The PDK used here is ASAP7 with modified .lib files: the timing, capacitance and power values were changed, while the .lef, .gds and wire RC files are unchanged. All results below are for the modified .lib, and differ from what the original PDK gives.

`src/rtl/sample_pkg.sv`:
```
// Shared types and constants for the sample playback source.
// Latency: n/a (declarations only).
// Backpressure: n/a.
package sample_pkg;

    localparam int N_DEF   = 16;
    localparam int K_DEF   = 42;
    localparam int STALL_W = 8;

    typedef enum logic [1:0] {
        IDLE,
        STREAM,
        HOLD,
        DONE
    } state_t;

    // Ceiling log2, used to size the buffer index from the depth.
    function automatic int clog2(input int v);
        int r;
        r = 0;
        for (int x = v - 1; x > 0; x = x >> 1) begin
            r++;
        end
        return r;
    endfunction

endpackage

```
`src/rtl/sample_buf.sv`:
```
// K x N sample storage: synchronous write port, asynchronous read port.
// Latency: write visible on the following cycle; read is combinational.
// Backpressure: none; the caller gates wr_en.
module sample_buf
    import sample_pkg::*;
#(
    parameter int N = N_DEF,
    parameter int K = K_DEF,
    localparam int AW = clog2(K)
) (
    input  logic          clk,
    input  logic          wr_en,
    input  logic [AW-1:0] wr_addr,
    input  logic [N-1:0]  wr_data,
    input  logic [AW-1:0] rd_addr,
    output logic [N-1:0]  rd_data
);

    logic [N-1:0] mem [K];

    // Storage is deliberately not reset so contents survive a reset pulse.
    always_ff @(posedge clk) begin
        if (wr_en) begin
            mem[wr_addr] <= wr_data;
        end
    end

    assign rd_data = mem[rd_addr];

endmodule

```
`src/rtl/sample_streamer.sv`:
```
// Plays a K-entry signed sample buffer out one sample per clock, one-shot or looped.
// Latency: first sample valid one cycle after the start edge, then one per cycle.
// Backpressure: stop=1 holds the current sample and index; nothing is skipped or repeated.
module sample_streamer
    import sample_pkg::*;
#(
    parameter int N = N_DEF,
    parameter int K = K_DEF,
    localparam int AW = clog2(K)
) (
    input  logic               clk,
    input  logic               rst,
    input  logic               wr_en,
    input  logic [AW-1:0]      wr_addr,
    input  logic [N-1:0]       wr_data,
    input  logic               start,
    input  logic               loop,
    input  logic               abort,
    input  logic               stop,
    output logic               ready,
    output logic [N-1:0]       data_out,
    output logic               busy,
    output logic               done,
    output logic [AW-1:0]      sample_idx,
    output logic [STALL_W-1:0] stall_cnt
);

    localparam logic [AW-1:0] LAST_IDX = AW'(K - 1);
    localparam logic [AW:0]   DEPTH    = (AW + 1)'(K);

    state_t              state_q, state_d;
    logic [AW-1:0]       idx_d;
    logic                ready_d;
    logic [N-1:0]        data_d;
    logic                busy_d;
    logic                done_d;
    logic [STALL_W-1:0]  stall_d;
    logic [N-1:0]        rd_data;
    logic                buf_we;

    // Writes only land while idle and in range; busy-time writes vanish silently.
    assign buf_we = wr_en && !busy && ({1'b0, wr_addr} < DEPTH);

    sample_buf #(
        .N (N),
        .K (K)
    ) u_buf (
        .clk     (clk),
        .wr_en   (buf_we),
        .wr_addr (wr_addr),
        .wr_data (wr_data),
        .rd_addr (sample_idx),
        .rd_data (rd_data)
    );

    // Next-state and next-output decode; abort overrides every state.
    always_comb begin
        state_d = state_q;
        idx_d   = sample_idx;
        ready_d = 1'b0;
        data_d  = data_out;
        busy_d  = busy;
        done_d  = 1'b0;
        stall_d = stall_cnt;
        if (abort) begin
            state_d = IDLE;
            idx_d   = '0;
            busy_d  = 1'b0;
        end else begin
            case (state_q)
                IDLE: begin
                    if (start) begin
                        state_d = STREAM;
                        idx_d   = '0;
                        stall_d = '0;
                        busy_d  = 1'b1;
                    end
                end
                STREAM, HOLD: begin
                    if (stop) begin
                        state_d = HOLD;
                        if (stall_cnt != '1) begin
                            stall_d = stall_cnt + 1'b1;
                        end
                    end else begin
                        ready_d = 1'b1;
                        data_d  = rd_data;
                        if (sample_idx == LAST_IDX) begin
                            idx_d   = '0;
                            state_d = loop ? STREAM : DONE;
                        end else begin
                            idx_d   = sample_idx + 1'b1;
                            state_d = STREAM;
                        end
                    end
                end
                DONE: begin
                    // First DONE cycle shows the last sample; the second raises done.
                    if (!done) begin
                        done_d = 1'b1;
                        busy_d = 1'b0;
                    end else begin
                        state_d = IDLE;
                    end
                end
                default: begin
                    state_d = IDLE;
                end
            endcase
        end
    end

    // State and output registers with asynchronous reset.
    always_ff @(posedge clk or posedge rst) begin
        if (rst) begin
            state_q    <= IDLE;
            sample_idx <= '0;
            ready      <= 1'b0;
            data_out   <= '0;
            busy       <= 1'b0;
            done       <= 1'b0;
            stall_cnt  <= '0;
        end else begin
            state_q    <= state_d;
            sample_idx <= idx_d;
            ready      <= ready_d;
            data_out   <= data_d;
            busy       <= busy_d;
            done       <= done_d;
            stall_cnt  <= stall_d;
        end
    end

endmodule

```
`config.mk`:
```
export PLATFORM = asap7
export DESIGN_NAME = sample_streamer
export DESIGN_NICKNAME = d
export VERILOG_FILES = /design/src/rtl/sample_pkg.sv /design/src/rtl/sample_buf.sv /design/src/rtl/sample_streamer.sv
export SDC_FILE = /design/constraint.sdc
export NUM_CORES = 1
export LEC_CHECK = 0
export BC_NLDM_LIB_FILES = /design/modified/asap7sc7p5t_AO_RVT_FF_nldm_211120.lib /design/modified/asap7sc7p5t_INVBUF_RVT_FF_nldm_220122.lib /design/modified/asap7sc7p5t_OA_RVT_FF_nldm_211120.lib /design/modified/asap7sc7p5t_SIMPLE_RVT_FF_nldm_211120.lib /design/modified/asap7sc7p5t_SEQ_RVT_FF_nldm_220123.lib
export BUFFER_PORTS_ARGS = -buffer_cell BUFx3_ASAP7_75t_R
export CAP_MARGIN = 20
export CELL_PAD_IN_SITES_DETAIL_PLACEMENT = 0
export CELL_PAD_IN_SITES_GLOBAL_PLACEMENT = 1
export CORE_ASPECT_RATIO = 1.5
export CORE_MARGIN = 3
export CORE_UTILIZATION = 46
export CORNER = BC
export DETAILED_ROUTE_END_ITERATION = 10
export PLACE_DENSITY = 0.78
export SLEW_MARGIN = 10
export SYNTH_ARGS = -nofsm -noshare
export SYNTH_HDL_FRONTEND = slang
export SYNTH_SLANG_ARGS = --single-unit
export TNS_END_PERCENT = 1
```
`constraint.sdc`:
```
# times in ps, capacitances in fF
create_clock -name clk -period 185 [get_ports clk]
set_input_delay 55.5 -clock clk [delete_from_list [all_inputs] [get_ports clk]]
set_output_delay 55.5 -clock clk [all_outputs]
set_load 1 [all_outputs]
```
`asap7_excerpts/config.mk`:
```
# Excerpt of asap7/config.mk
# A value set with ?= is a default, which the design's own settings replace.
export DONT_USE_CELLS          = *x1p*_ASAP7* *xp*_ASAP7*
export DONT_USE_CELLS          += SDF* ICG*
export IO_PLACER_H             ?= M4
export IO_PLACER_V             ?= M5
export MIN_ROUTING_LAYER       ?= M2
export MIN_CLK_ROUTING_LAYER   ?= M4
export MAX_ROUTING_LAYER       ?= M7
```
`asap7_excerpts/tech.lef`:
```
# Excerpt of asap7/lef/asap7_tech_1x_201209.lef
LAYER M2
  TYPE ROUTING ;
  DIRECTION HORIZONTAL ;
  WIDTH 0.018 ;
  PITCH 0.045 0.036 ;
END M2
LAYER M3
  TYPE ROUTING ;
  DIRECTION VERTICAL ;
  PITCH 0.036 ;
  WIDTH 0.018 ;
END M3
LAYER M4
  TYPE ROUTING ;
  DIRECTION HORIZONTAL ;
  PITCH 0.048 ;
  WIDTH 0.024 ;
END M4
LAYER M5
  TYPE ROUTING ;
  DIRECTION VERTICAL ;
  PITCH 0.048 ;
  WIDTH 0.024 ;
END M5
LAYER M6
  TYPE ROUTING ;
  DIRECTION HORIZONTAL ;
  PITCH 0.064 ;
  WIDTH 0.032 ;
END M6
LAYER M7
  TYPE ROUTING ;
  DIRECTION VERTICAL ;
  PITCH 0.064 ;
  WIDTH 0.032 ;
  TYPE ROUTING ;
  DIRECTION VERTICAL ;
END M7
# Excerpt of asap7/lef/asap7sc7p5t_28_R_1x_220121a.lef
SITE asap7sc7p5t
  CLASS CORE ;
  SIZE 0.054 BY 0.270 ;
END asap7sc7p5t
```
`asap7_excerpts/setRC.tcl`:
```
# Excerpt of asap7/setRC.tcl
# Resistance in kohm and capacitance in fF, per um of wire. Final timing uses extracted values instead.
set_layer_rc -layer M2 -resistance 4.62311E-02 -capacitance 1.84542E-01
set_layer_rc -layer M3 -resistance 3.63251E-02 -capacitance 1.53955E-01
set_layer_rc -layer M4 -resistance 2.03083E-02 -capacitance 1.89434E-01
set_layer_rc -layer M5 -resistance 1.93005E-02 -capacitance 1.71593E-01
set_layer_rc -layer M6 -resistance 1.18619E-02 -capacitance 1.76146E-01
set_layer_rc -layer M7 -resistance 1.25311E-02 -capacitance 1.47030E-01
set_wire_rc -signal -resistance 3.23151E-02 -capacitance 1.73323E-01
set_wire_rc -clock -resistance 5.13971E-02 -capacitance 1.44549E-01
```
`asap7_excerpts/modified/cells.lib`:
```
/* Modified .lib (not the original ASAP7 values) */
/* An excerpt, not the whole library; the values are the modified ones that the flow read. It holds,
   for a selection of cell families, the type with the most total area after synthesis of the first
   run. It also covers part of the worst setup path after synthesis of the first run. Delay tables
   are given for some arcs of that path, cut to the rows and columns near its slews and loads. Of an
   arc's conditions, only those that set its delay on the path are kept. The other tables are
   samples, cut to their first index points. Units and nominal conditions, the same in each file,
   are given once. Other cells, attributes and tables are omitted. */
/* /design/modified/asap7sc7p5t_AO_RVT_FF_nldm_211120.lib (modified) */
library (asap7sc7p5t_AO_RVT_FF_nldm_211120) {
  delay_model : table_lookup;
  capacitive_load_unit (1,ff);
  leakage_power_unit : "1pW";
  time_unit : "1ps";
  voltage_unit : "1V";
  input_threshold_pct_fall : 50;
  input_threshold_pct_rise : 50;
  nom_voltage : 0.77;
  output_threshold_pct_fall : 50;
  output_threshold_pct_rise : 50;
  slew_lower_threshold_pct_fall : 10;
  slew_lower_threshold_pct_rise : 10;
  slew_upper_threshold_pct_fall : 90;
  slew_upper_threshold_pct_rise : 90;
  lu_table_template (delay_template_7x7_x1) {
    variable_1 : input_net_transition;
    variable_2 : total_output_net_capacitance;
  }
  power_lut_template (power_template_7x7_x1) {
    variable_1 : input_transition_time;
    variable_2 : total_output_net_capacitance;
  }
  cell (AO21x1_ASAP7_75t_R) {
    area : 0.08748;
    leakage_power () {
      value : 168.131;
    }
    pin (Y) {
      direction : output;
      function : "(A1 * A2) + (B)";
      timing () {
        related_pin : "B";
        timing_sense : positive_unate;
        timing_type : combinational;
        when : "(!A1 * A2)";
        cell_fall (delay_template_7x7_x1) {
          index_1 ("10, 20");
          index_2 ("0.72, 1.44");
          values ( \
            "12.0755, 13.7141", \
            "13.642, 15.2968" \
          );
        }
      }
      internal_power () {
        related_pin : "B";
        when : "(!A1 * !A2)";
        rise_power (power_template_7x7_x1) {
          index_1 ("5, 10");
          index_2 ("0.72, 1.44");
          values ( \
            "0.135774, 0.142161", \
            "0.129254, 0.13451" \
          );
        }
      }
    }
    pin (A1) {
      direction : input;
      capacitance : 0.564207;
    }
    pin (A2) {
      direction : input;
      capacitance : 0.577097;
    }
    pin (B) {
      direction : input;
      capacitance : 0.577361;
    }
  }
}
/* /design/modified/asap7sc7p5t_INVBUF_RVT_FF_nldm_220122.lib (modified) */
library (asap7sc7p5t_INVBUF_RVT_FF_nldm_211120) {
  lu_table_template (delay_template_7x7_x1) {
    variable_1 : input_net_transition;
    variable_2 : total_output_net_capacitance;
  }
  cell (BUFx2_ASAP7_75t_R) {
    area : 0.0729;
    leakage_power () {
      value : 101.765;
    }
    pin (Y) {
      direction : output;
      function : "A";
    }
    pin (A) {
      direction : input;
      capacitance : 0.536649;
    }
  }
  cell (BUFx3_ASAP7_75t_R) {
    area : 0.08748;
    pin (Y) {
      direction : output;
      function : "A";
      timing () {
        related_pin : "A";
        timing_sense : positive_unate;
        timing_type : combinational;
        cell_fall (delay_template_7x7_x1) {
          index_1 ("5, 10, 20");
          index_2 ("5.76, 11.52");
          values ( \
            "12.3766, 15.9748", \
            "13.5828, 17.1825", \
            "15.897, 19.5063" \
          );
        }
      }
    }
    pin (A) {
      direction : input;
      capacitance : 0.644967;
    }
  }
  cell (INVx1_ASAP7_75t_R) {
    area : 0.04374;
    leakage_power () {
      value : 43.7057;
    }
    pin (Y) {
      direction : output;
      function : "!A";
      timing () {
        related_pin : "A";
        timing_sense : negative_unate;
        timing_type : combinational;
        cell_rise (delay_template_7x7_x1) {
          index_1 ("5, 10");
          index_2 ("0.72, 1.44, 2.88");
          values ( \
            "3.80956, 5.2581, 8.09456", \
            "4.89367, 6.49158, 9.31527" \
          );
        }
      }
    }
    pin (A) {
      direction : input;
      capacitance : 0.560647;
    }
  }
}
/* /design/modified/asap7sc7p5t_OA_RVT_FF_nldm_211120.lib (modified) */
library (asap7sc7p5t_OA_RVT_FF_nldm_211120) {
  lu_table_template (delay_template_7x7_x1) {
    variable_1 : input_net_transition;
    variable_2 : total_output_net_capacitance;
  }
  cell (OA211x2_ASAP7_75t_R) {
    area : 0.11664;
    leakage_power () {
      value : 107.673;
    }
    pin (Y) {
      direction : output;
      function : "(A1 * B * C) + (A2 * B * C)";
    }
    pin (A1) {
      direction : input;
      capacitance : 0.438344;
    }
    pin (A2) {
      direction : input;
      capacitance : 0.462039;
    }
    pin (B) {
      direction : input;
      capacitance : 0.353984;
    }
    pin (C) {
      direction : input;
      capacitance : 0.362281;
    }
  }
  cell (OA21x2_ASAP7_75t_R) {
    area : 0.10206;
    pin (Y) {
      direction : output;
      function : "(A1 * B) + (A2 * B)";
      timing () {
        related_pin : "B";
        timing_sense : positive_unate;
        timing_type : combinational;
        when : "(A1 * !A2)";
        cell_rise (delay_template_7x7_x1) {
          index_1 ("5, 10, 20");
          index_2 ("1.44, 2.88");
          values ( \
            "12.0032, 13.8909", \
            "12.6826, 14.5691", \
            "14.0094, 15.8932" \
          );
        }
      }
    }
    pin (A1) {
      direction : input;
      capacitance : 0.500869;
    }
    pin (A2) {
      direction : input;
      capacitance : 0.525277;
    }
    pin (B) {
      direction : input;
      capacitance : 0.51542;
    }
  }
}
/* /design/modified/asap7sc7p5t_SIMPLE_RVT_FF_nldm_211120.lib (modified) */
library (asap7sc7p5t_SIMPLE_RVT_FF_nldm_250407) {
  lu_table_template (delay_template_7x7) {
    variable_1 : input_net_transition;
    variable_2 : total_output_net_capacitance;
  }
  power_lut_template (power_template_7x7) {
    variable_1 : input_transition_time;
    variable_2 : total_output_net_capacitance;
  }
  cell (AND2x2_ASAP7_75t_R) {
    area : 0.08748;
    cell_leakage_power : 144.395;
    leakage_power () {
      value : 144.395;
    }
    pin (Y) {
      direction : output;
      function : "(A * B)";
      timing () {
        related_pin : "A";
        timing_sense : positive_unate;
        timing_type : combinational;
        cell_rise (delay_template_7x7) {
          index_1 ("5, 10");
          index_2 ("1.44, 2.88, 5.76");
          values ( \
            "11.8744, 13.9077, 17.4151", \
            "12.667, 14.6983, 18.2011" \
          );
        }
      }
    }
    pin (A) {
      direction : input;
      capacitance : 0.429801;
    }
    pin (B) {
      direction : input;
      capacitance : 0.438528;
    }
  }
  cell (NAND2x1_ASAP7_75t_R) {
    area : 0.08748;
    cell_leakage_power : 106.613;
    leakage_power () {
      value : 106.613;
    }
    pin (Y) {
      direction : output;
      function : "(!A) + (!B)";
      timing () {
        related_pin : "B";
        timing_sense : negative_unate;
        timing_type : combinational;
        cell_fall (delay_template_7x7) {
          index_1 ("5, 10");
          index_2 ("1.44, 2.88");
          values ( \
            "5.08942, 7.36643", \
            "6.19607, 8.52113" \
          );
        }
      }
    }
    pin (A) {
      direction : input;
      capacitance : 1.19767;
    }
    pin (B) {
      direction : input;
      capacitance : 1.19941;
    }
  }
  cell (NOR2x1_ASAP7_75t_R) {
    area : 0.08748;
    cell_leakage_power : 45.8729;
    leakage_power () {
      value : 45.8729;
    }
    pin (Y) {
      direction : output;
      function : "(!A * !B)";
      timing () {
        related_pin : "A";
        timing_sense : negative_unate;
        timing_type : combinational;
        cell_rise (delay_template_7x7) {
          index_1 ("5, 10, 20");
          index_2 ("0.72, 1.44, 2.88");
          values ( \
            "4.25595, 5.44087, 7.75843", \
            "5.02041, 6.24315, 8.57231", \
            "6.00528, 7.46313, 10.0512" \
          );
        }
      }
      internal_power () {
        related_pin : "B";
        rise_power (power_template_7x7) {
          index_1 ("5, 10");
          index_2 ("0.72, 1.44");
          values ( \
            "1.13642, 1.16268", \
            "1.10722, 1.129" \
          );
        }
      }
    }
    pin (A) {
      direction : input;
      capacitance : 0.849763;
    }
    pin (B) {
      direction : input;
      capacitance : 0.861268;
    }
  }
  cell (OR3x1_ASAP7_75t_R) {
    area : 0.08748;
    cell_leakage_power : 87.368;
    leakage_power () {
      value : 87.368;
    }
    pin (Y) {
      direction : output;
      function : "(A) + (B) + (C)";
    }
    pin (A) {
      direction : input;
      capacitance : 0.555641;
    }
    pin (B) {
      direction : input;
      capacitance : 0.521209;
    }
    pin (C) {
      direction : input;
      capacitance : 0.549328;
    }
  }
  cell (OR4x1_ASAP7_75t_R) {
    area : 0.10206;
    pin (Y) {
      direction : output;
      function : "(A) + (B) + (C) + (D)";
      timing () {
        related_pin : "D";
        timing_sense : positive_unate;
        timing_type : combinational;
        cell_fall (delay_template_7x7) {
          index_1 ("5, 10, 20, 40, 80");
          index_2 ("0.72, 1.44, 2.88, 5.76, 11.52");
          values ( \
            "22.1653, 24.6689, 28.764, 35.6576, 47.9401", \
            "22.857, 25.3588, 29.4495, 36.3424, 48.6245", \
            "24.1674, 26.676, 30.7666, 37.647, 49.9428", \
            "26.235, 28.7969, 32.9465, 39.8856, 52.1955", \
            "29.1984, 31.8283, 36.0815, 43.1704, 55.6789" \
          );
        }
      }
    }
    pin (A) {
      direction : input;
      capacitance : 0.558391;
    }
    pin (B) {
      direction : input;
      capacitance : 0.521598;
    }
    pin (C) {
      direction : input;
      capacitance : 0.520484;
    }
    pin (D) {
      direction : input;
      capacitance : 0.535877;
    }
  }
  cell (TIEHIx1_ASAP7_75t_R) {
    area : 0.04374;
    cell_leakage_power : 1.1243;
    leakage_power () {
      value : 1.1243;
    }
    pin (H) {
      direction : output;
      function : "1";
    }
  }
  cell (XNOR2x2_ASAP7_75t_R) {
    area : 0.16038;
    cell_leakage_power : 202.218;
    leakage_power () {
      value : 202.218;
    }
    pin (Y) {
      direction : output;
      function : "(A * B) + (!A * !B)";
      timing () {
        related_pin : "A";
        timing_sense : non_unate;
        timing_type : combinational;
        cell_rise (delay_template_7x7) {
          index_1 ("5, 10");
          index_2 ("1.44, 2.88, 5.76");
          values ( \
            "13.4779, 14.9518, 17.5978", \
            "14.229, 15.7063, 18.3496" \
          );
        }
      }
    }
    pin (A) {
      direction : input;
      capacitance : 1.16882;
    }
    pin (B) {
      direction : input;
      capacitance : 1.09549;
    }
  }
}
/* /design/modified/asap7sc7p5t_SEQ_RVT_FF_nldm_220123.lib (modified) */
library (asap7sc7p5t_SEQ_RVT_FF_nldm_220123) {
  lu_table_template (delay_template_7x7) {
    variable_1 : input_net_transition;
    variable_2 : total_output_net_capacitance;
  }
  power_lut_template (passive_power_template_7x1) {
    variable_1 : input_transition_time;
  }
  cell (DFFHQNx1_ASAP7_75t_R) {
    area : 0.2916;
    leakage_power () {
      value : 152.205;
    }
    pin (QN) {
      direction : output;
      function : "IQN";
      timing () {
        related_pin : "CLK";
        timing_sense : non_unate;
        timing_type : rising_edge;
        cell_rise (delay_template_7x7) {
          index_1 ("5, 10");
          index_2 ("0.72, 1.44");
          values ( \
            "22.9533, 25.2186", \
            "24.0229, 26.2611" \
          );
        }
      }
    }
    pin (CLK) {
      direction : input;
      capacitance : 0.589871;
      internal_power () {
        when : "(!D * !QN)";
        fall_power (passive_power_template_7x1) {
          index_1 ("5, 10");
          values ( \
            "0.861327, 0.854374" \
          );
        }
      }
    }
    pin (D) {
      direction : input;
      capacitance : 0.702125;
    }
    ff (IQN,IQNN) {
      clocked_on : "CLK";
      next_state : "!D";
    }
  }
}
```
Results with the modified .lib:
Use of the excerpt's cells after synthesis of the first run
{"cell": "DFFHQNx1", "count": 672, "area_um2": 195.955}
{"cell": "AO21x1", "count": 860, "area_um2": 75.233}
{"cell": "NOR2x1", "count": 637, "area_um2": 55.725}
{"cell": "AND2x2", "count": 280, "area_um2": 24.494}
{"cell": "BUFx2", "count": 301, "area_um2": 21.943}
{"cell": "NAND2x1", "count": 176, "area_um2": 15.396}
{"cell": "OA211x2", "count": 95, "area_um2": 11.081}
{"cell": "OR3x1", "count": 92, "area_um2": 8.048}
{"cell": "OA21x2", "count": 57, "area_um2": 5.817}
{"cell": "INVx1", "count": 127, "area_um2": 5.555}
{"cell": "OR4x1", "count": 18, "area_um2": 1.837}
{"cell": "BUFx3", "count": 17, "area_um2": 1.487}
{"cell": "XNOR2x2", "count": 6, "area_um2": 0.962}
{"cell": "TIEHIx1", "count": 1, "area_um2": 0.044}
{"cell": "types not in the excerpt (18)", "count": 289, "area_um2": 45.227}
{"cell": "all cells", "count": 3628, "area_um2": 468.805}

Worst setup path after synthesis of the first run, arc by arc
Ideal clock, no wire load.
{"block": "synth_path_start", "path_type": "in2reg", "input_arrival_ps": 55.5}
{"cell": "NAND2x1", "arc": "B -> Y", "edges": "rise -> fall", "input_slew_ps": 0.0, "load_fF": 2.19, "cell_delay_ps": 5.1}
{"cell": "AO21x1", "arc": "B -> Y", "edges": "fall -> fall", "input_slew_ps": 10.3, "load_fF": 1.39, "cell_delay_ps": 13.6}
{"cell": "OR4x1", "arc": "D -> Y", "edges": "fall -> fall", "input_slew_ps": 7.7, "load_fF": 4.19, "cell_delay_ps": 32.3}
{"cell": "OR4x1", "arc": "D -> Y", "edges": "fall -> fall", "input_slew_ps": 23.4, "load_fF": 0.54, "cell_delay_ps": 23.9}
{"cell": "BUFx2", "arc": "A -> Y", "edges": "fall -> fall", "input_slew_ps": 7.8, "load_fF": 4.82, "cell_delay_ps": 14.3}
{"cell": "BUFx3", "arc": "A -> Y", "edges": "fall -> fall", "input_slew_ps": 11.3, "load_fF": 7.95, "cell_delay_ps": 15.2}
{"cell": "NAND2x1", "arc": "B -> Y", "edges": "fall -> rise", "input_slew_ps": 12.2, "load_fF": 0.52, "cell_delay_ps": 5.9}
{"cell": "OA21x2", "arc": "B -> Y", "edges": "rise -> rise", "input_slew_ps": 7.5, "load_fF": 0.70, "cell_delay_ps": 11.4}
{"block": "synth_capture", "arrival_time_ps": 177.3, "required_time_ps": 174.9, "slack_ps": -2.4}

Results with the modified .lib:
==> key figures, run 1 <==
GRT
  • Pin count of the biggest net entering global routing: 44
  • First-pass GRT wire length: 16300 um
  • Gr ovfl total: 0
  • GRT Total Usage: 8.88%
  • Vias in the first global route: 27.4k

Final layout
  • # nets final: 3714
  • Share of cells above drive strength 1: 23.6%
  • Post-layout util: 50.7%
  • Commonest cells after routing, fill and taps aside: AO21x1, DFFHQNx1, NOR2x1, AND2x2, BUFx3
  • Post-layout instance area: 509 um^2
  • Layout Area Growth over Synthesis: 8.66%
  • Most common cell after layout, fill and taps aside: AO21x1
  • N_diodes: 0
  • Final Non-Filler Cells: 4070

Yosys
  • Synth top area share: 41.8%
  • YS warnings: 1
  • Post-Syn Instances: 3628
  • Post-synthesis cell type count: 32
  • Syn Area/Cell: 0.129 um^2
  • Synth area leaders: DFFHQNx1, AO21x1, NOR2x1
  • Post-synth design cell area: 469 um^2
  • #FFs+latches synth: 707
  • Seq/Total Area, Yosys: 44.6%
  • Largest area contributor in the netlist: DFFHQNx1

Critical path
  • Worst r2r path cells: 8
  • Setup CP Type: flip-flop to flip-flop
  • Critical Path End Type: flip-flop
  • Critical Path Source Type: flip-flop
  • CP required: 228 ps
  • Worst EP arrival: 242 ps
  • Worst-path maximum fanout: 43

Timing
  • Final min period: 199 ps
  • Max-slew headroom: 65.9%
  • Final hold vios: 0
  • Max-slew violation count: 0
  • Fmax: 5020 MHz
  • Final Cycle Share: 108%
  • Actual slew at the worst max-slew pin: 109 ps
  • Final setup margin: -14.3 ps
  • RSZ-0062 raised after global routing: true
  • WHS: 6.37 ps
  • Setup violators final: 17
  • Final Skew: 7.08 ps

Place
  • Placed Area: 489 um^2
  • Global placement routability congestion: 0.574
  • Pre-CTS setup slack: -14.1 ps
  • Placed cell count: 3990
  • I/O Buffers: 61
  • Post-DP HPWL: 7470 um

Floorplanning
  • Starting Density: 46.7%
  • Rows: 143
  • Die height: 45.1 um
  • DIE AREA: 0.00145 mm^2
  • Ports: 62
  • Core area: 0.00100 mm^2
  • Die X: 32.1 um

CTS
  • Sink Count: 707
  • H-tree Lvls: 2
  • Clock-pin transition on the worst setup and hold timing paths: 14 ps
  • CTS tree: built
  • CTS buffer count: 38
  • Worst-case clock buffer depth: 3
  • # hold bufs at CTS: 0
  • Root Driver: BUFx8
  • Worst-Skew Late Latency: 57 ps

Detailed routing
  • DRC errors left: 0
  • Post-DRT Antenna Nets: 0
  • Final WL: 11200 um
  • TritonRoute pass-1 iters: 4
  • Via density: 7.67
  • Vias: 31.2k
  • Drt first-iter violations: 594
  • Drt wl/cell: 2.75 um

Job
  • Max_cap viols: 0

Power
  • Worst VDD drop: 0.0178 V
  • Power Density: 44100 mW/mm^2
  • Leakage power: 0.443 uW

Status
  • Failing checks: setup timing
  • Status: complete, but fails checks

Min path
  • Hold Path Class: input pin to flip-flop
  • WHS Path Cells: 2
[routing by layer]
metal  vias to the layer above  routed length (um)  track usage [%]
M1                       12200                   -                -
M2                       17600                4430             20.7
M3                        1379                5670             19.1
M4                         101                 961             1.82
M5                           0                 148             1.10
M6                           0                   0                0
M7                           -                   0                0
[sequential cells by signal, summed over array words and instances, names as in the netlist]
| register | flops |
|---|---|
| busy | 1 |
| data_out | 16 |
| done | 1 |
| state_q | 2 |
| stall_cnt | 8 |
| u_buf.mem | 672 |
| sample_idx | 6 |
| ready | 1 |
[synth_stat cells, drive strengths merged]
library cell	number
TIEHI	1
OR3	92
OR4	18
OR5	2
AND5	1
OR2	34
BUF	325
AOI21	33
AO32	1
AND2	280
AO21	860
AOI22	1
INV	129
XNOR2	6
OA31	16
AOI211	1
NAND2	176
OA211	95
AND4	2
DFFHQN	672
AND3	18
NOR3	1
DFFASRHQN	35
OA21	57
AO22	113
OAI21	6
NOR2	637
AO33	16
[stage by stage]
stage	power, uW	TNS (ps)
final	22500	-83.6
after detailed placement	15500	-445
after floorplan	14500	0
after global placement	15500	-445
after global routing	22900	-116
after CTS	22200	-45.0
[final cells by class]
type                       instances  area, um^2
clock buffer                      54        15.5
clock inverter                    13        1.06
fill                            5222         496
inverter                         129        5.76
multi-input combinational       2466         230
sequential                       707         209
tap                              358        10.4
tie                               35        1.53
timing repair buffer             308        35.7
[path summary, 6_finish.rpt]
| path | startpoint | end | slack, ps |
|---|---|---|---|
| setup reg to reg | sample_idx[2]$_DFFE_PP0P_ | data_out[2]$_DFFE_PP0P_ | -14 |
| min in group asynchronous | rst | done$_DFF_PP0_ | 17 |
| setup / recovery | sample_idx[2]$_DFFE_PP0P_ | data_out[2]$_DFFE_PP0P_ | -14 |
| hold reg to reg | stall_cnt[7]$_DFFE_PP0P_ | stall_cnt[7]$_DFFE_PP0P_ | 27 |
| max in group asynchronous | rst | data_out[8]$_DFFE_PP0P_ | 137 |
| hold / removal | abort | state_q[0]$_DFFE_PP0P_ | 6 |
[logic make-up after synthesis]
logic type	Yosys count	synth area share [%]
other	1	0.00933
XOR/XNOR	6	0.205
AO/OA/AOI/OAI	1199	25.1
AND/OR/NAND/NOR	1261	23.6
buffers and inverters	454	6.41
flip-flops	707	44.6
[where the power goes]
part	internal, uW	switching (uW)
registers	8490	593
clock network	4490	2220
logic	4310	2360
[worst max-delay path, cell delays in order, from the launching register on]
cell and delay [ps]:
DFFASRHQNx1 31, BUFx3 12, BUFx3 11, AND2x2 15
BUFx24 15, OA211x2 30, OR4x1 27, AOI211x1 11
OR4x1 13
[timing repair]
item,4_1_cts,5_1_grt
pin swaps,6,23
endpoints found under the setup margin,4,19
setup buffers,7,0
cloned,1,5
resized for setup,14,28
Note: power is estimated with default switching activity, not from simulation.
==> run 2: changes to the inputs <==
--- a/config.mk
+++ b/config.mk
@@ -15,6 +15,7 @@
 export CORE_UTILIZATION = 46
 export CORNER = BC
 export DETAILED_ROUTE_END_ITERATION = 10
+export HOLD_SLACK_MARGIN = 5.0
 export PLACE_DENSITY = 0.78
 export SLEW_MARGIN = 10
 export SYNTH_ARGS = -nofsm -noshare
==> constraint.sdc (replaced) <==
# times in ps, capacitances in fF
create_clock -name clk -period 185 [get_ports clk]
set_input_delay 37 -clock clk [delete_from_list [all_inputs] [get_ports clk]]
set_output_delay 37 -clock clk [all_outputs]
set_load 1 [all_outputs]
Results with the modified .lib:
==> key figures, run 2 (synthesis gave the netlist of run 1 again) <==
Critical path
  • R2R Path Start: sample_idx[0]$_DFFE_PP0P_
  • CP required: 228 ps
  • Critical Path End Type: flip-flop
  • CP Launch Point: sample_idx[0]$_DFFE_PP0P_
  • Flop2flop setup slack: -14 ps
  • Worst EP arrival: 243 ps
  • Critical Path Source Type: flip-flop
  • Setup CP Type: flip-flop to flip-flop
  • Worst-path maximum fanout: 42

CTS
  • Sink Count: 707
  • CTS buffer count: 38
  • Root Driver: BUFx8
  • Worst-case clock buffer depth: 3
  • H-tree Lvls: 2
  • CTS tree: built
  • Clock-pin transition on the worst setup and hold timing paths: 18 ps
  • Worst-Skew Late Latency: 57 ps

Floorplanning
  • Die X: 32.1 um
  • Ports: 62
  • Starting Density: 46.7%
  • Rows: 143
  • DIE AREA: 0.00145 mm^2
  • Core area: 0.00100 mm^2
  • Die height: 45.1 um

Detailed routing
  • Via density: 7.63
  • Post-DRT Antenna Nets: 0
  • Final WL: 10900 um
  • TritonRoute pass-1 iters: 4
  • Drt first-iter violations: 588
  • DRC errors left: 0
  • Vias: 30.8k
  • Drt wl/cell: 2.69 um

Timing
  • Final hold vios: 0
  • Fmax: 5020 MHz
  • Final Skew: 6.87 ps
  • Max-slew violation count: 0
  • Setup violators final: 11
  • RSZ-0062 raised after global routing: true
  • Actual slew at the worst max-slew pin: 115 ps
  • Max-slew headroom: 64.1%
  • Final Cycle Share: 108%
  • Final min period: 199 ps
  • Final setup margin: -14.4 ps

Final layout
  • Largest regs: u_buf.mem x672, data_out x16, stall_cnt x8
  • # nets final: 3686
  • Share of cells above drive strength 1: 23.1%
  • Final Non-Filler Cells: 4044
  • Fillers: 5120
  • Number of flip-flops in the largest register: 672
  • Most common cell after layout, fill and taps aside: AO21x1
  • Layout Area Growth over Synthesis: 7.39%
  • N_diodes: 0
  • Commonest cells after routing, fill and taps aside: AO21x1, DFFHQNx1, NOR2x1, AND2x2, BUFx3
  • Most flops, register: u_buf.mem

Power
  • Leakage power: 0.433 uW
  • Comb pwr share: 29.4%
  • Net switching power: 5140 uW
  • Tot Pwr: 22100 uW
  • Sequential cell fraction of total power: 41.2%
  • Worst VDD drop: 0.0161 V
  • Int Pwr: 16900 uW
  • Clk network pwr share: 29.4%
  • Switching Share: 23.3%
  • Power Density: 43800 mW/mm^2

GRT
  • GRT Total Usage: 8.60%
  • Vias in the first global route: 26.9k
  • First-pass GRT wire length: 15800 um
  • Pin count of the biggest net entering global routing: 58
  • Gr ovfl total: 0

Status
  • Failing checks: setup timing
  • Status: complete, but fails checks

Job
  • Max_cap viols: 0

Place
  • Global placement routability congestion: 0.594
  • Post-DP HPWL: 7130 um
  • Pre-CTS setup slack: -1.50 ps
  • Placed cell count: 3950
  • I/O Buffers: 61

Min path
  • Hold Path Class: input pin to flip-flop
  • Min-delay src: wr_data[6]
-- run 2: path summary, 6_finish.rpt --
check / to / depth (start not counted)
min: u_buf.mem[23][6]$_DFFE_PP_ / 2
min in group asynchronous: done$_DFF_PP0_ / 5
max reg2reg: data_out[4]$_DFFE_PP0P_ / 8
min reg2reg: stall_cnt[7]$_DFFE_PP0P_ / 1
max in group asynchronous: data_out[9]$_DFFE_PP0P_ / 5
max: data_out[4]$_DFFE_PP0P_ / 8
-- run 2: area by class of cell --
| class | instances | area [um^2] | area share (%) |
|---|---|---|---|
| inverters | 129 | 5.82 | 1.16 |
| repair buffers | 280 | 30.3 | 6.01 |
| clock buffers | 50 | 14.5 | 2.88 |
| well taps | 358 | 10.4 | 2.07 |
| tie cells | 35 | 1.53 | 0.304 |
| flip-flops and latches | 707 | 209 | 41.6 |
| clock inverters | 19 | 1.57 | 0.313 |
| multi-input cells | 2466 | 230 | 45.7 |
-- run 2: worst max-delay path, cell delays in order (launching register included) --
cell,delay (ps)
DFFASRHQNx1,34
BUFx6f,16
INVx11,8
BUFx6f,13
AO21x1,23
AO22x1,13
OR3x1,20
AOI21x1,10
OA31x2,16
-- run 2: per-stage QoR --
stage / area (um^2) / TNS, ps / util [%] / hold slack (ps)
after detailed placement: 484 / -7.64 / 48.1 / 27.4
after floorplan: 470 / 0 / - / 26.3
after global placement: 484 / -7.29 / 48.1 / 27.0
final: 503 / -123 / 50.1 / 8.80
after CTS: 501 / -1.57 / 49.9 / 5.57
after global routing: 503 / -29.6 / 50.1 / 6.91
-- run 2: layer usage --
layer	global-route usage, %	vias to the layer above	routed length, um
M7	0	-	3
M6	0	2	0
M5	1.21	4	173
M4	1.64	103	854
M3	18.3	1331	5460
M2	20.3	17300	4390
M1	-	12100	-
-- run 2: power by group through the flow --
stage	Combinational (uW)	Sequential (uW)	Clock [uW]
after CTS	6220	9100	6520
final	6490	9090	6490
after detailed placement	6180	9290	0
after global routing	6720	9130	6670
after global placement	6150	9300	0
after floorplan	5330	9210	0
-- run 2: repair_timing --
item	in CTS	in global routing
cloned	0	5
setup buffers	1	8
pin swaps	0	33
hold buffers	11	0
hold endpoints to repair	41	0
resized for setup	6	22
endpoints found under the setup margin	3	15
==> run 3: changes to the inputs <==
--- a/config.mk
+++ b/config.mk
@@ -12,11 +12,12 @@
 export CELL_PAD_IN_SITES_GLOBAL_PLACEMENT = 1
 export CORE_ASPECT_RATIO = 1.5
 export CORE_MARGIN = 3
-export CORE_UTILIZATION = 46
+export CORE_UTILIZATION = 47
 export CORNER = BC
+export CTS_BUF_LIST = BUFx8_ASAP7_75t_R
 export DETAILED_ROUTE_END_ITERATION = 10
 export HOLD_SLACK_MARGIN = 5.0
-export PLACE_DENSITY = 0.78
+export PLACE_DENSITY = 0.8
 export SLEW_MARGIN = 10
 export SYNTH_ARGS = -nofsm -noshare
 export SYNTH_HDL_FRONTEND = slang
Results with the modified .lib:
==> key figures, run 3 (synthesis gave the netlist of run 1 again) <==
Timing
  • Final Skew: 4.48 ps
  • Final hold vios: 0
  • RSZ-0062 raised after global routing: true
  • Max-slew headroom: 66.9%
  • Max-slew violation count: 0
  • Final setup margin: -6.30 ps
  • Final min period: 191 ps
  • Fmax: 5230 MHz
  • Setup violators final: 16
  • Actual slew at the worst max-slew pin: 106 ps
  • Final Cycle Share: 103%

Power
  • Leakage power: 0.430 uW
  • Worst VDD drop: 0.0151 V
  • Power Density: 43900 mW/mm^2

Detailed routing
  • Via density: 7.62
  • Post-DRT Antenna Nets: 0
  • M3 wire len: 5740 um
  • Final WL: 11100 um
  • TritonRoute pass-1 iters: 4
  • M4 wire len: 953 um
  • Drt first-iter violations: 612
  • DRC errors left: 0
  • Drt wl/cell: 2.70 um
  • Vias: 31.3k
  • M2 WL: 4180 um

GRT
  • Pin count of the biggest net entering global routing: 43
  • Gr ovfl total: 0
  • Vias in the first global route: 27.6k
  • First-pass GRT wire length: 16100 um
  • GRT Total Usage: 9.02%

CTS
  • Worst-Skew Late Latency: 53 ps
  • Worst-case clock buffer depth: 3
  • H-tree Lvls: 3
  • Sink Count: 707
  • CTS tree: built
  • Root Driver: BUFx8
  • Clock-pin transition on the worst setup and hold timing paths: 10 ps
  • CTS buffer count: 85

Place
  • Post-DP HPWL: 7200 um
  • Global placement routability congestion: 0.590
  • Pre-CTS setup slack: -4.18 ps
  • I/O Buffers: 61
  • Placed Area: 483 um^2

Floorplanning
  • Starting Density: 47.5%
  • DIE AREA: 0.00142 mm^2
  • Die X: 31.8 um
  • Core area: 988 um^2
  • Rows: 142
  • Ports: 62
  • Die height: 44.7 um

Critical path
  • Max incr delay on CP: 31 ps
  • CP dominant cell by count: BUFx12f
  • Cell family with most CP delay: compound AO/OA/AOI/OAI gates
  • Critical Path End Type: flip-flop
  • Worst EP arrival: 233 ps
  • CP cell instances: BUFx3, BUFx12f, BUFx12f, AND2x2, AO21x1, AO22x1, OR3x1, AOI21x1, OA31x2
  • CP required: 227 ps
  • CP bufs+invs: 3
  • Slowest CP cell: DFFASRHQNx1
  • Critical Path Source Type: flip-flop
  • Worst-path maximum fanout: 16
  • Setup CP Type: flip-flop to flip-flop

Final layout
  • Most common cell after layout, fill and taps aside: AO21x1
  • Post-layout instance area: 504 um^2
  • Largest regs: u_buf.mem x672, data_out x16, stall_cnt x8
  • N_diodes: 0
  • Layout Area Growth over Synthesis: 7.60%
  • Fillers: 5181
  • # nets final: 3720
  • Most flops, register: u_buf.mem
  • Number of flip-flops in the largest register: 672
  • Commonest cells after routing, fill and taps aside: AO21x1, DFFHQNx1, NOR2x1, AND2x2, NAND2x1
  • Share of cells above drive strength 1: 23.5%

Status
  • Status: complete, but fails checks
  • Failing checks: setup timing

Job
  • Max_cap viols: 0

Min path
  • Hold Path Class: input pin to flip-flop
[run 3: cell count changes in the layout (fill, tap and decap cells not counted), moves of 6 or more]
cell,before,now
BUFx8,5,87
BUFx16f,39,0
INVx1,130,168
INVx2,2,14
BUFx3,180,169
AND2x2,269,277
AND2x4,11,3
BUFx6f,82,75
BUFx2,13,7
[run 3: path summary, 6_finish.rpt]
path,from,endpoint,slack (ps),cells past startpoint
min in group asynchronous,rst,busy$_DFFE_PP0P_,17,3
max in group asynchronous,rst,data_out[0]$_DFFE_PP0P_,120,4
worst max register to register,sample_idx[0]$_DFFE_PP0P_,data_out[7]$_DFFE_PP0P_,-6,9
worst min register to register,stall_cnt[7]$_DFFE_PP0P_,stall_cnt[7]$_DFFE_PP0P_,27,1
worst max-delay path,sample_idx[0]$_DFFE_PP0P_,data_out[7]$_DFFE_PP0P_,-6,9
worst min-delay path,abort,state_q[1]$_DFFE_PP0P_,13,4
[run 3: report_power, final]
| group | switching, uW | internal (uW) |
|---|---|---|
| Sequential | 593 | 8530 |
| Clock | 2240 | 4150 |
| Combinational | 2350 | 4280 |
[run 3: repair_timing]
action | in CTS | in global routing
hold buffers | 7 | 0
pin swaps | 0 | 9
gates cloned | 0 | 7
setup endpoints to repair | 11 | 18
endpoints found under the hold margin | 18 | 0
setup buffers | 2 | 2
gates resized for setup | 8 | 28
[run 3: layer usage]
layer  part of all wire (%)  track usage (%)  vias up
M1                        -                -    12200
M2                       38             20.1    17500
M3                       52             19.8     1386
M4                      8.6             1.73      150
M5                      1.8             1.72        0
M6                        0                0        0
M7                        0                0        -
[run 3: cell type report]
type	instances	area [um^2]	area share, %
Tie cell	35	1.53	0.303
Tap cell	356	10.4	2.06
Timing Repair Buffer	267	29.5	5.84
Sequential cell	707	209	41.5
Clock inverter	62	3.16	0.627
Multi-Input combinational cell	2466	230	45.5
Inverter	129	5.76	1.14
Clock buffer	87	15.2	3.02
[run 3: through the flow]
stage               instances  hold slack, ps  util, %  TNS [ps]  power (uW)
floorplan                3662            26.3        -         0       14500
global placement         3943            27.1     48.9     -47.2       15500
detailed placement       3943            27.2     48.9     -47.3       15500
CTS                      4101            5.68     50.8   -0.0232       21900
global route             4109            7.31     51.1     -80.8       22600
finish                   4109            12.8     51.1     -66.2       22100
[run 3: tightest hold or removal path, stage by stage]
cell	delay, ps
BUFx2	7
BUFx3	11
OR3x1	12
OAI21x1	4
